## src/rtl/rr_mux4_arbiter.sv

```systemverilog
// Round-robin arbiter for four requesters feeding a registered 4:1 data path.
// One source owns the output bus at a time. The owner is rotated after HOLD_MAX
// transfers, or as soon as its request drops. The next owner is chosen on the
// same edge, so the bus never sits idle between grants.
module rr_mux4_arbiter #(
  parameter int W        = 4,
  parameter int HOLD_MAX = 4
) (
  input  logic         clk,
  input  logic         rst_n,
  input  logic [3:0]   req,
  input  logic [W-1:0] I0,
  input  logic [W-1:0] I1,
  input  logic [W-1:0] I2,
  input  logic [W-1:0] I3,
  input  logic         rdy,
  output logic [3:0]   gnt,
  output logic [1:0]   CD,
  output logic [W-1:0] F,
  output logic         F_valid,
  output logic         busy
);

  localparam int CW = $clog2(HOLD_MAX + 1);

  typedef enum logic {ST_IDLE = 1'b0, ST_OWN = 1'b1} state_t;

  state_t         r_state, w_state_nx;
  logic [3:0]     r_gnt, w_gnt_nx;
  logic [1:0]     r_cd, w_cd_nx;
  logic [1:0]     r_ptr, w_ptr_nx;
  logic [CW-1:0]  r_cnt, w_cnt_nx;
  logic [W-1:0]   r_f, w_f_nx;
  logic           r_fv, w_fv_nx;

  logic [W-1:0]   w_sel;
  logic [CW-1:0]  w_cnt_inc;
  logic [1:0]     w_ptr_rel;
  logic [2:0]     w_pick_idle;
  logic [2:0]     w_pick_rel;

  // First set request in the order p, p+1, p+2, p+3 (mod 4).
  // The result is {found, index}.
  function automatic logic [2:0] f_pick(input logic [1:0] p, input logic [3:0] r);
    logic [2:0] res;
    logic [1:0] idx;
    res = '0;
    // Scan from the farthest slot back to p, so the nearest hit wins.
    for (int k = 3; k >= 0; k--) begin
      idx = p + 2'(k);
      if (r[idx]) res = {1'b1, idx};
    end
    return res;
  endfunction

  assign w_cnt_inc   = r_cnt + CW'(1);
  assign w_ptr_rel   = r_cd + 2'd1;
  assign w_pick_idle = f_pick(r_ptr, req);
  assign w_pick_rel  = f_pick(w_ptr_rel, req);

  // 4:1 data select driven by the registered grant index
  always_comb begin
    w_sel = I0;
    case (r_cd)
      2'd0: w_sel = I0;
      2'd1: w_sel = I1;
      2'd2: w_sel = I2;
      2'd3: w_sel = I3;
      default: w_sel = I0;
    endcase
  end

  // Next-state, arbitration and transfer decision
  always_comb begin
    logic rel;
    w_state_nx = r_state;
    w_gnt_nx   = r_gnt;
    w_cd_nx    = r_cd;
    w_ptr_nx   = r_ptr;
    w_cnt_nx   = r_cnt;
    w_f_nx     = r_f;
    w_fv_nx    = 1'b0;
    rel        = 1'b0;
    case (r_state)
      ST_IDLE: begin
        if (w_pick_idle[2]) begin
          w_state_nx = ST_OWN;
          w_cd_nx    = w_pick_idle[1:0];
          w_gnt_nx   = 4'b0001 << w_pick_idle[1:0];
          w_cnt_nx   = '0;
        end
      end
      ST_OWN: begin
        if (req[r_cd]) begin
          if (rdy) begin
            w_f_nx   = w_sel;
            w_fv_nx  = 1'b1;
            w_cnt_nx = w_cnt_inc;
            rel      = (w_cnt_inc == CW'(HOLD_MAX));
          end
        end else begin
          rel = 1'b1;
        end
        // Release: move priority past the current owner and re-arbitrate now.
        // The current owner can win again if it is the only requester.
        if (rel) begin
          w_ptr_nx = w_ptr_rel;
          w_cnt_nx = '0;
          if (w_pick_rel[2]) begin
            w_cd_nx  = w_pick_rel[1:0];
            w_gnt_nx = 4'b0001 << w_pick_rel[1:0];
          end else begin
            w_state_nx = ST_IDLE;
            w_gnt_nx   = 4'b0000;
          end
        end
      end
      default: w_state_nx = ST_IDLE;
    endcase
  end

  // State and output registers, cleared asynchronously
  always_ff @(posedge clk or negedge rst_n) begin
    if (!rst_n) begin
      r_state <= ST_IDLE;
      r_gnt   <= 4'b0000;
      r_cd    <= 2'd0;
      r_ptr   <= 2'd0;
      r_cnt   <= '0;
      r_f     <= '0;
      r_fv    <= 1'b0;
    end else begin
      r_state <= w_state_nx;
      r_gnt   <= w_gnt_nx;
      r_cd    <= w_cd_nx;
      r_ptr   <= w_ptr_nx;
      r_cnt   <= w_cnt_nx;
      r_f     <= w_f_nx;
      r_fv    <= w_fv_nx;
    end
  end

  assign gnt     = r_gnt;
  assign CD      = r_cd;
  assign F       = r_f;
  assign F_valid = r_fv;
  assign busy    = (r_state == ST_OWN);

endmodule

```

## config.mk

```make
export PLATFORM = ihp-sg13g2
export DESIGN_NAME = rr_mux4_arbiter
export DESIGN_NICKNAME = d
export VERILOG_FILES = /design/src/rtl/rr_mux4_arbiter.sv
export SDC_FILE = /design/constraint.sdc
export NUM_CORES = 1
export LEC_CHECK = 0
export BUFFER_PORTS_ARGS = -buffer_cell sg13g2_buf_2
export CORE_MARGIN = 30
export CORE_UTILIZATION = 48
export CTS_CLUSTER_SIZE = 5
export DETAILED_ROUTE_END_ITERATION = 16
export GPL_ROUTABILITY_DRIVEN = 1
export GPL_TIMING_DRIVEN = 0
export PLACE_DENSITY_LB_ADDON = 0.08
export SYNTH_ARGS = -nofsm -noshare
export SYNTH_HDL_FRONTEND = slang
export SYNTH_SLANG_ARGS = --single-unit
```

## constraint.sdc

```tcl
create_clock -name clk -period 1.09 [get_ports clk]
set_input_delay 0.0545 -clock clk [delete_from_list [all_inputs] [get_ports clk]]
set_output_delay 0.0545 -clock clk [all_outputs]
set_load 0.02 [all_outputs]
```

# == After elaboration in Yosys (flattened, before gate mapping) ==
# Index checks and enable logic that the tools add are counted.
# op_classes
n_addsub,8
magnitude_cmp,9
n_eq_ne,9
n_shift,2
n_mux,50
bitwise_logic,1
n_reduce_logical,6
# ops
op,count
$mux W3,12
$lt A2 B3 Y1 const B,9
$bmux W1 S2,9
$mux W1,18
$pmux W4 S4,1
$mux W4,3
$reduce_and A3 Y1,3
$add A2 B2 Y2 const B,4
$pmux W4 S2,1
$shl A1 B2 Y4 const A,2
$add A2 B1 Y2 const B,3
$mux W2,3
$pmux W3 S2,1
$eq A2 B2 Y1 const B,2
$ne A2 B1 Y1 const B,2
$pmux W2 S2,1
$reduce_and A2 Y1,2
$add A3 B1 Y3 const B,1
$eq A3 B3 Y1 const B,1
$ne A3 B1 Y1 const B,1
$ne A3 B2 Y1 const B,1
$eq A2 B1 Y1 const B,1
$logic_not A2 Y1,1
$ne A2 B2 Y1 const B,1
2 further kinds,2
# totals
reg_bits,17
in_bits,23
output_inout_bits,12
word_cells,92

# == Depth between registers and ports, before layout ==
# Gate-level depths: netlist of the first run.
# logic_depth
depth_word,12
depth_mapped,6
depth_no_buf,5

# == Worst setup path after synthesis of the first run ==
# Ideal clock, no wire load.
# synth_timing
path_kind,flip-flop to flip-flop
startpoint,"register r_cd[1], in the netlist CD[1]"
endpoint,"register r_gnt[0], in the netlist gnt[0]"
setup_time_ns,0.127
arrival_ns,1.053
required_time_ns,0.963
slack_ns,-0.090
path_stages_with_launch,6
n_path_buf,0
synth_period_minus_slack_ns,1.180
cell_sequence,dfrbpq_1 mux2_2 a22oi_1 o21ai_1 or3_1 o21ai_1
# synth_via
elab_chain_cells,12
elab_cells_between_ends,26
classes_between,add/sub: 4; eq/ne: 1; shift: 1; mux: 19; reduce/logical: 1
# synth_rtl
item,line,rtl
start: declaration,30,"logic [1:0] r_cd, w_cd_nx;"
start signal: assignment,135,r_cd <= w_cd_nx;
$add A2 B1 Y2,57,assign w_ptr_rel = r_cd + 2'd1;
$add A2 B2 Y2,50,idx = p + 2'(k);
$bmux W1 S2,51,"if (r[idx]) res = {1'b1, idx};"
$mux W1 (implied by the code),51,
$mux W3 (4 in series),51,
$shl A1 B2 Y4,111,w_gnt_nx = 4'b0001 << w_pick_rel[1:0];
$mux W4,109,if (w_pick_rel[2]) begin
$mux W4,106,if (rel) begin
$pmux W4 S2,84,case (r_state)
end signal: assignment,134,r_gnt <= w_gnt_nx;
end: declaration,29,"logic [3:0] r_gnt, w_gnt_nx;"
# Several ways; a longest one is shown, not always the timed one. The select of a mux whose other input is x is not followed.
# A chain may end at the register's enable or synchronous reset.

# == Worst setup path after layout of the first run ==
# layout_timing
startpoint,"register r_cd[1], in the netlist CD[1]"
endpoint,"register r_f[2], in the netlist F[2]"
# layout_via
elab_chain_cells,3
elab_cells_between_ends,8
classes_between,eq/ne: 3; mux: 3; reduce/logical: 2
# layout_rtl
item,line,rtl
$bmux W1 S2,94,if (req[r_cd]) begin
$mux W1 (implied by the code),94,
$reduce_and A3 Y1 (no source line),n/a,
end signal: assignment,138,r_f <= w_f_nx;
end: declaration,33,"logic [W-1:0] r_f, w_f_nx;"
# Several ways; a longest one is shown, not always the timed one. The select of a mux whose other input is x is not followed.

==> results of run 1 <==
==> cell usage in the layout, fill, tap and decap left out <==
cell      netlist  layout
xor2_1          1       1
nor2b_1         5       3
inv_1           8      11
o21ai_1        16      16
and3_1          1       1
and2_1          6       6
nor3_2          0       1
or2_1           3       3
a21o_1          1       1
nor3_1          2       1
or3_1           2       2
nand3b_1        1       1
nor2b_2         0       2
or4_1           1       1
nand2_1         7       5
mux4_1          4       4
mux2_2          3       3
dfrbpq_1       17      13
a21oi_2         1       2
nor4_1          1       1
buf_2           0      42
a221oi_1        5       5
a21oi_1         5       4
nand2b_2        1       1
mux2_1          7       7
buf_1           2      26
nor2_1          4       4
nand2_2         0       2
a22oi_1         5       5
buf_4           0       1
nand2b_1        2       2
dfrbpq_2        0       4
buf_16          1       2
buf_8           2       5
==> power groups by stage <==
stage | logic (µW) | clock network [µW] | registers (µW)
finish | 1640 | 250 | 1320
global route | 1750 | 283 | 1350
CTS | 1410 | 258 | 1310
detailed placement | 1250 | 0 | 1330
global placement | 1220 | 0 | 1320
floorplan | 813 | 0 | 1400
==> worst max-delay path, stage by stage (launching register included) <==
cell and delay [ps]:
dfrbpq_2 230, mux2_2 210, a22oi_1 120, buf_2 120
nand2b_2 130, mux2_1 170
==> cells in the mapped netlist (all sizes together) <==
cell and number:
and3 1, a21o 1, mux4 4, inv 8
dfrbpq 17, mux2 10, nor4 1, buf 5
or2 3, nand3b 1, nor2b 5, nand2 7
a221oi 5, xor2 1, or4 1, nand2b 3
or3 2, a22oi 5, nor3 2, o21ai 16
and2 6, a21oi 6, nor2 4
==> stage by stage <==
stage                     std cells  area [µm²]  total power, µW  utilization
after global placement          146        2310             2540        0.560
after global routing            188        2750             3380        0.666
final                           188        2750             3210        0.666
after CTS                       171        2540             2980        0.614
after detailed placement        153        2360             2590        0.572
after floorplan                 114        2020             2220            -
==> sequential cells by signal, indices dropped and copies added (netlist names) <==
signal   cells
CD           2
F            4
F_valid      1
busy         1
gnt          4
r_cnt        3
r_ptr        2
==> final timing paths <==
path | end | slack, ps | cells after the start
max in group asynchronous | F_valid | 490 | 3
min in group clk | r_cnt[1] | 90 | 3
max | F[2] | -10 | 5
min | r_cnt[1] | 40 | 1
max reg2reg | F[2] | -10 | 5
min reg2reg | gnt[2] | 290 | 2
==> cells by family (layout without fill, tap and decap cells) <==
| family | count (synthesis) | count (layout) |
|---|---|---|
| XOR/XNOR | 1 | 1 |
| buffers and inverters | 13 | 87 |
| flip-flops | 17 | 17 |
| AO/OA/AOI/OAI | 33 | 33 |
| AND/OR/NAND/NOR | 36 | 36 |
| multiplexers | 14 | 14 |
==> routing by layer <==
metal | up-vias | routed length, µm | global-route usage
Metal1 | 579 | - | -
Metal2 | 483 | 3010 | 0.115
Metal3 | 27 | 1840 | 0.0589
Metal4 | 0 | 120 | 0
Metal5 | - | 0 | 0
==> repair_timing <==
action / CTS / global route
setup buffers: 11 / 17
resized for setup: 13 / 13
endpoints found under the setup margin: 16 / 14
pin swaps: 8 / 11
cloned: 0 / 0
==> area by class of cell <==
| cell class | instances | area [µm²] |
|---|---|---|
| flip-flops and latches | 17 | 840 |
| inverters | 8 | 43.5 |
| clock buffers | 5 | 45.4 |
| fillers | 207 | 1380 |
| plain buffers | 4 | 116 |
| clock inverters | 3 | 16.3 |
| repair buffers | 67 | 631 |
| multi-input cells | 84 | 1060 |
==> flow_metrics.env, run 1 <==
export IMPL_power_density_nw_per_um2=1170
export IMPL_taps=0
export IMPL_finalCritPeriodShare=1.01
export IMPL_tns_ps=-15.0
export IMPL_max_slew_margin=0.901
export IMPL_cp_required_ps=1160
export IMPL_p_sw_uw=972
export IMPL_rows=17
export IMPL_h_tree_depth=2
export IMPL_layout_drive_gt1_share=0.346
export IMPL_worst_pin_slew_ps=249
export IMPL_synth_cells=114
export IMPL_ys_ff_latch=17
export IMPL_cp_startpoint="CD[1]"
export IMPL_drc=0
export IMPL_drt_initial_drc_count=87
export IMPL_synth_fp_nets=137
export IMPL_first_pass_iters=4
export IMPL_grtUsageTotal=0.0417
export IMPL_synth_largest_area_cell="dfrbpq_1"
export IMPL_comb_power_share=0.510
export IMPL_ctsLongestPathBuffers=2
export IMPL_crit_arrival_ps=1180
export IMPL_cts_made_buffers=5
export IMPL_antenna_found_initial=0
export IMPL_diodes=0
export IMPL_drv_fanout=0
export IMPL_ir_drop_v=0.0172
export IMPL_path_clk_slew_ps=60
export IMPL_muxShareOfSynthArea=0.168
export IMPL_core_area_um2=4130
export IMPL_skew_ps=9.41
export IMPL_yosys_top_cells_area="dfrbpq_1 41%, mux4_1 7.6%, o21ai_1 7.2%"
export IMPL_swShare=0.303
export IMPL_violations="setup timing"
export IMPL_yosys_cell_types_count=28
export IMPL_cts_tree="done"
export IMPL_status="finished, violations left"
export IMPL_die_y_um=125
export IMPL_grt_pass1_wl_um=7050
export IMPL_finalHoldViolCount=0
export IMPL_postRouteWirelength_um=4970
export IMPL_wl_per_cell_um=26.4
export IMPL_synth_area_um2=2020
export IMPL_setup_slack_ps=-10.8
export IMPL_hold_path_class="in2async"
export IMPL_viasPerCell=5.79
export IMPL_antenna_left=0
export IMPL_r2r_start="CD[1]"
export IMPL_fin_crit_ps=1100
export IMPL_hold_buffers=0
export IMPL_synth_compound_area_frac=0.171
export IMPL_gp_congestion=0.507
export IMPL_yosysSeqAreaShare=0.413
export IMPL_synth_comb_area_leader="compound AO/OA/AOI/OAI gates"
export IMPL_grt_pass1_vias=1027
export IMPL_clock_latency_ps=190
export IMPL_hpwl_um=3730
export IMPL_syn_area_per_cell_um2=17.7
export IMPL_final_nets=210
export IMPL_final_setup_viol_count=2
export IMPL_report_final_slew_viol_count=0
export IMPL_maxCapViolCount=0
export IMPL_max_freq_ghz=0.908
export IMPL_vias=1089
export IMPL_clock_sinks=17
export IMPL_power_share_sequential=0.412
export IMPL_areaGrowthSynthToFinish_pct=36.5
export IMPL_dieArea_um2=15600
export IMPL_ios=35
export IMPL_yosys_area_share_xor_xnor=0.00720
export IMPL_worst_path_max_fanout=6
export IMPL_p_int_uw=2240
export IMPL_power_frac_clock=0.078
export IMPL_yosys_area_share_simple=0.166
export IMPL_worstSetupStartpointType="register"
export IMPL_grt_overflow=0
export IMPL_hold_slack_ps=42.1
export IMPL_rsz0062_at_grt="yes"
export IMPL_cp_end_kind="register"
export IMPL_die_x_um=125
export IMPL_path_class="reg2reg"
export IMPL_p_leak_uw=0.107
export IMPL_grt_max_degree=9
export IMPL_preCtsSetupSlack_ps=-297
export IMPL_yosysWarnings=1
export IMPL_initial_core_util=0.488
export IMPL_io_buffers=32
export IMPL_synth_top_area_frac=0.413
export IMPL_root_buffer="buf_2"
(Power assumes the default switching activity.)
==> run 2: changes to the inputs <==
--- a/config.mk
+++ b/config.mk
@@ -12,6 +12,7 @@
 export DETAILED_ROUTE_END_ITERATION = 16
 export GPL_ROUTABILITY_DRIVEN = 1
 export GPL_TIMING_DRIVEN = 0
+export HOLD_SLACK_MARGIN = 0.05
 export PLACE_DENSITY_LB_ADDON = 0.08
 export SYNTH_ARGS = -nofsm -noshare
 export SYNTH_HDL_FRONTEND = slang
==> run 2 against run 1 <==
- register-to-register slack about the same
- total power about the same
- sequential share of layout area decreased by 0.18 points
- largest cell class unchanged
- sequential power about the same
- the run still ends with setup timing unresolved
==> flow_metrics.env, run 2 (synthesized netlist as in run 1, its figures left out) <==
export IMPL_status="finished, violations left"
export IMPL_violations="setup timing"
export IMPL_report_final_slew_viol_count=0
export IMPL_h_tree_depth=2
export IMPL_p_leak_uw=0.106
export IMPL_max_freq_ghz=0.908
export IMPL_wl_metal3_um=1850
export IMPL_ir_drop_v=0.0172
export IMPL_hpwl_um=3730
export IMPL_grt_pass1_vias=1031
export IMPL_path_class="reg2reg"
export IMPL_core_area_um2=4130
export IMPL_io_buffers=32
export IMPL_crit_chain="mux2_2 -> a22oi_1 -> buf_2 -> nand2b_2 -> mux2_1"
export IMPL_grtUsageTotal=0.0419
export IMPL_postRouteWirelength_um=4970
export IMPL_first_pass_iters=4
export IMPL_finalHoldViolCount=0
export IMPL_areaGrowthSynthToFinish_pct=37.4
export IMPL_worst_path_max_fanout=6
export IMPL_tns_ps=-16.6
export IMPL_ctsLongestPathBuffers=2
export IMPL_fin_crit_ps=1100
export IMPL_layout_commonest_cell="buf_2"
export IMPL_cp_required_ps=1160
export IMPL_max_slew_margin=0.907
export IMPL_cts_tree="done"
export IMPL_drt_initial_drc_count=89
export IMPL_layout_common_cells="42 x buf_2, 26 x buf_1, 16 x o21ai_1, 13 x dfrbpq_1, 11 x inv_1"
export IMPL_finalCritPeriodShare=1.01
export IMPL_skew_ps=9.11
export IMPL_grt_max_degree=9
export IMPL_power_density_nw_per_um2=1160
export IMPL_worstSetupStartpointType="register"
export IMPL_taps=0
export IMPL_dieArea_um2=15600
export IMPL_wl_metal2_um=2950
export IMPL_grt_pass1_wl_um=7080
export IMPL_grt_overflow=0
export IMPL_viasPerCell=5.84
export IMPL_root_buffer="buf_2"
export IMPL_final_nets=211
export IMPL_drc=0
export IMPL_die_y_um=125
export IMPL_setup_slack_ps=-11.6
export IMPL_metal4WireLength_um=167
export IMPL_gp_congestion=0.507
export IMPL_initial_core_util=0.488
export IMPL_maxCapViolCount=0
export IMPL_antenna_left=0
export IMPL_rsz0062_at_grt="yes"
export IMPL_clock_sinks=17
export IMPL_clock_latency_ps=190
export IMPL_diodes=0
export IMPL_rows=17
export IMPL_cts_made_buffers=5
export IMPL_wl_per_cell_um=26.3
export IMPL_antenna_found_initial=0
export IMPL_hold_slack_ps=88.1
export IMPL_worst_pin_slew_ps=232
export IMPL_layout_drive_gt1_share=0.344
export IMPL_crit_slowest_cell="dfrbpq_2"
export IMPL_die_x_um=125
export IMPL_vias=1103
export IMPL_crit_arrival_ps=1180
export IMPL_ios=35
export IMPL_path_clk_slew_ps=60
export IMPL_hold_path_class="in2reg"
export IMPL_drv_fanout=0
export IMPL_cp_end_kind="register"
export IMPL_slowest_delay_ps=230
export IMPL_final_setup_viol_count=2
## run 2: cell count changes in the layout (fill, tap and decap cells not counted)
cell	previous run	this run
dlygate4sd3_1	0	1
## run 2: what timing repair did
action | 4_1_cts | 5_1_grt
setup buffers | 11 | 17
hold endpoints to repair | 2 | 0
cloned | 0 | 0
hold buffers | 1 | 0
setup endpoints to repair | 16 | 14
pin swaps | 8 | 11
gates resized for setup | 13 | 13
## run 2: power breakdown
part	internal [µW]	switching (µW)
Combinational	940	699
Sequential	1200	121
Clock	99.5	151
## run 2: per-stage QoR
| step | power [µW] | instance area [µm²] | instances | setup slack [ps] | utilization |
|---|---|---|---|---|---|
| CTS | 2980 | 2550 | 172 | 0.892 | 0.618 |
| global placement | 2540 | 2310 | 146 | -141 | 0.560 |
| detailed placement | 2590 | 2360 | 153 | -297 | 0.572 |
| floorplan | 2220 | 2020 | 114 | -22.8 | - |
| finish | 3210 | 2770 | 189 | -11.6 | 0.670 |
| global route | 3380 | 2770 | 189 | -75.0 | 0.670 |
## run 2: path summary, 6_finish.rpt
kind,slack (ps),start,endpoint,depth (start not counted)
setup / recovery,-10,CD[1],F[2],5
hold / removal,90,rdy,r_cnt[1],3
setup reg to reg,-10,CD[1],F[2],5
hold reg to reg,290,gnt[2],gnt[2],2
max in group asynchronous,130,rst_n,F_valid,4
min in group asynchronous,400,rst_n,r_cnt[1],2
## run 2: routing by layer
layer / part of all wire / up-vias / global-route usage
Metal4: 0.034 / 0 / 0
Metal1: - / 581 / -
Metal3: 0.37 / 35 / 0.0592
Metal2: 0.59 / 487 / 0.115
Metal5: 0 / - / 0
## run 2: worst max-delay path, delay by kind of cell, from the launching register on
family,cells,cell delay [ps]
DFF,1,230
buffers and inverters,1,120
muxes,2,390
and+or+nand+nor,1,130
AOI/OAI and AO/OA,1,120
## run 2: cell type report
type	instances	area, µm²
fill	204	1360
clock inverter	3	16.3
multi-input combinational	84	1060
buffer	4	116
inverter	8	43.5
clock buffer	5	45.4
timing repair buffer	68	648
sequential	17	840
==> run 3: changes to the inputs <==
--- a/config.mk
+++ b/config.mk
@@ -17,3 +17,4 @@
 export SYNTH_ARGS = -nofsm -noshare
 export SYNTH_HDL_FRONTEND = slang
 export SYNTH_SLANG_ARGS = --single-unit
+export TNS_END_PERCENT = 10
==> run 3 against run 2 <==
- the flow still finishes with violations (setup timing)
- first-iteration DRC count down 46%
- global-route usage is 0.18 points higher
- cell count shrank 5.8%
- clock power about the same
- clock skew increased by 5.1 ps
- via count fell by 2.4%
- non-clock buffer count shrank 11
- hold slack gained 6.9 ps
- largest cell class unchanged
- highest routed layer unchanged
==> flow_metrics.env, run 3 (synthesized netlist as in run 1, its figures left out) <==
export IMPL_status="finished, violations left"
export IMPL_violations="setup timing"
export IMPL_grtUsageTotal=0.0437
export IMPL_initial_core_util=0.488
export IMPL_grt_pass1_vias=1083
export IMPL_cp_required_ps=1150
export IMPL_grt_max_degree=9
export IMPL_antenna_found_initial=0
export IMPL_clock_latency_ps=200
export IMPL_die_x_um=125
export IMPL_first_pass_iters=4
export IMPL_hpwl_um=3720
export IMPL_hold_path_class="in2reg"
export IMPL_h_tree_depth=2
export IMPL_grt_overflow=0
export IMPL_tns_ps=-227
export IMPL_grt_pass1_wl_um=7360
export IMPL_viasPerCell=6.04
export IMPL_taps=0
export IMPL_io_buffers=32
export IMPL_vias=1076
export IMPL_worst_pin_slew_ps=239
export IMPL_p_leak_uw=0.110
export IMPL_drv_fanout=0
export IMPL_rsz0062_at_grt="yes"
export IMPL_postRouteWirelength_um=4810
export IMPL_setup_slack_ps=-36.7
export IMPL_path_clk_slew_ps=60
export IMPL_final_setup_viol_count=10
export IMPL_areaGrowthSynthToFinish_pct=31.4
export IMPL_hold_path_depth=3
export IMPL_gp_congestion=0.494
export IMPL_layout_commonest_cell="buf_2"
export IMPL_power_density_nw_per_um2=1170
export IMPL_crit_arrival_ps=1190
export IMPL_path_class="reg2reg"
export IMPL_maxCapViolCount=0
export IMPL_layout_common_cells="42 x buf_2, 17 x buf_1, 16 x o21ai_1, 14 x dfrbpq_1, 10 x inv_1"
export IMPL_dieArea_um2=15600
export IMPL_drc=0
export IMPL_max_freq_ghz=0.888
export IMPL_place_inst=153
export IMPL_finalHoldViolCount=0
export IMPL_layout_drive_gt1_share=0.331
export IMPL_cts_made_buffers=5
export IMPL_antenna_left=0
export IMPL_ir_drop_v=0.0108
export IMPL_rr_worst_depth=7
export IMPL_ctsLongestPathBuffers=2
export IMPL_diodes=0
export IMPL_worst_path_max_fanout=7
export IMPL_cp_end_kind="register"
export IMPL_rows=17
export IMPL_drt_initial_drc_count=48
export IMPL_final_nets=200
export IMPL_clock_sinks=17
export IMPL_max_slew_margin=0.905
export IMPL_wl_per_cell_um=27.0
export IMPL_skew_ps=14.2
export IMPL_ios=35
export IMPL_worstSetupStartpointType="register"
export IMPL_fin_crit_ps=1130
export IMPL_report_final_slew_viol_count=0
export IMPL_core_area_um2=4130
export IMPL_cts_tree="done"
export IMPL_layout_cells_non_filler=178
export IMPL_root_buffer="buf_2"
export IMPL_die_y_um=125
export IMPL_finalCritPeriodShare=1.03
[run 3: path summary, 6_finish.rpt]
path	end	slack, ps	from
setup reg to reg	gnt[1]	-40	CD[1]
min in group asynchronous	r_cnt[2]	400	rst_n
setup / recovery	gnt[1]	-40	CD[1]
hold / removal	r_cnt[1]	100	rdy
hold reg to reg	r_cnt[2]	290	r_cnt[2]
max in group asynchronous	F[3]	390	rst_n
[run 3: area by class of cell]
| cell class | count | area [µm²] |
|---|---|---|
| Multi-Input combinational cell | 84 | 1040 |
| Fill cell | 216 | 1480 |
| Clock buffer | 5 | 45.4 |
| Inverter | 8 | 49.0 |
| Sequential cell | 17 | 838 |
| Buffer | 4 | 102 |
| Timing Repair Buffer | 57 | 559 |
| Clock inverter | 3 | 16.3 |
[run 3: through the flow]
step                 util  setup WS, ps  instance area, µm²  hold WS [ps]  total power, µW
finish              0.641         -36.7                2650          95.0             3110
global route        0.641         -94.3                2650          71.8             3290
CTS                 0.624         -11.1                2580          73.4             3050
detailed placement  0.571          -317                2360           233             2580
global placement    0.559          -147                2310           269             2540
floorplan               -         -22.8                2020           152             2210
[run 3: layer usage]
metal / GRT usage / wire length [µm] / vias to the layer above
Metal5: 0 / 0 / -
Metal4: 0 / 89 / 0
Metal3: 0.0583 / 1780 / 26
Metal2: 0.124 / 2940 / 491
Metal1: - / - / 559
[run 3: repair_timing]
| item | 4_1_cts | 5_1_grt |
|---|---|---|
| hold buffers | 1 | 0 |
| resized for setup | 14 | 5 |
| setup buffers | 13 | 5 |
| pin swaps | 10 | 6 |
| endpoints found under the setup margin | 16 | 15 |
| endpoints found under the hold margin | 1 | 0 |
[run 3: power breakdown]
| group | internal, µW | switching [µW] |
|---|---|---|
| registers | 1200 | 116 |
| clock network | 99.5 | 150 |
| logic | 869 | 675 |
| total | 2170 | 941 |
[run 3: worst max-delay path: stages (launching register included)]
cell      delay [ps]
dfrbpq_2         230
mux2_2           200
a22oi_1          150
buf_2            130
o21ai_1           60
buf_2            110
a21oi_2           60
a22oi_1           60
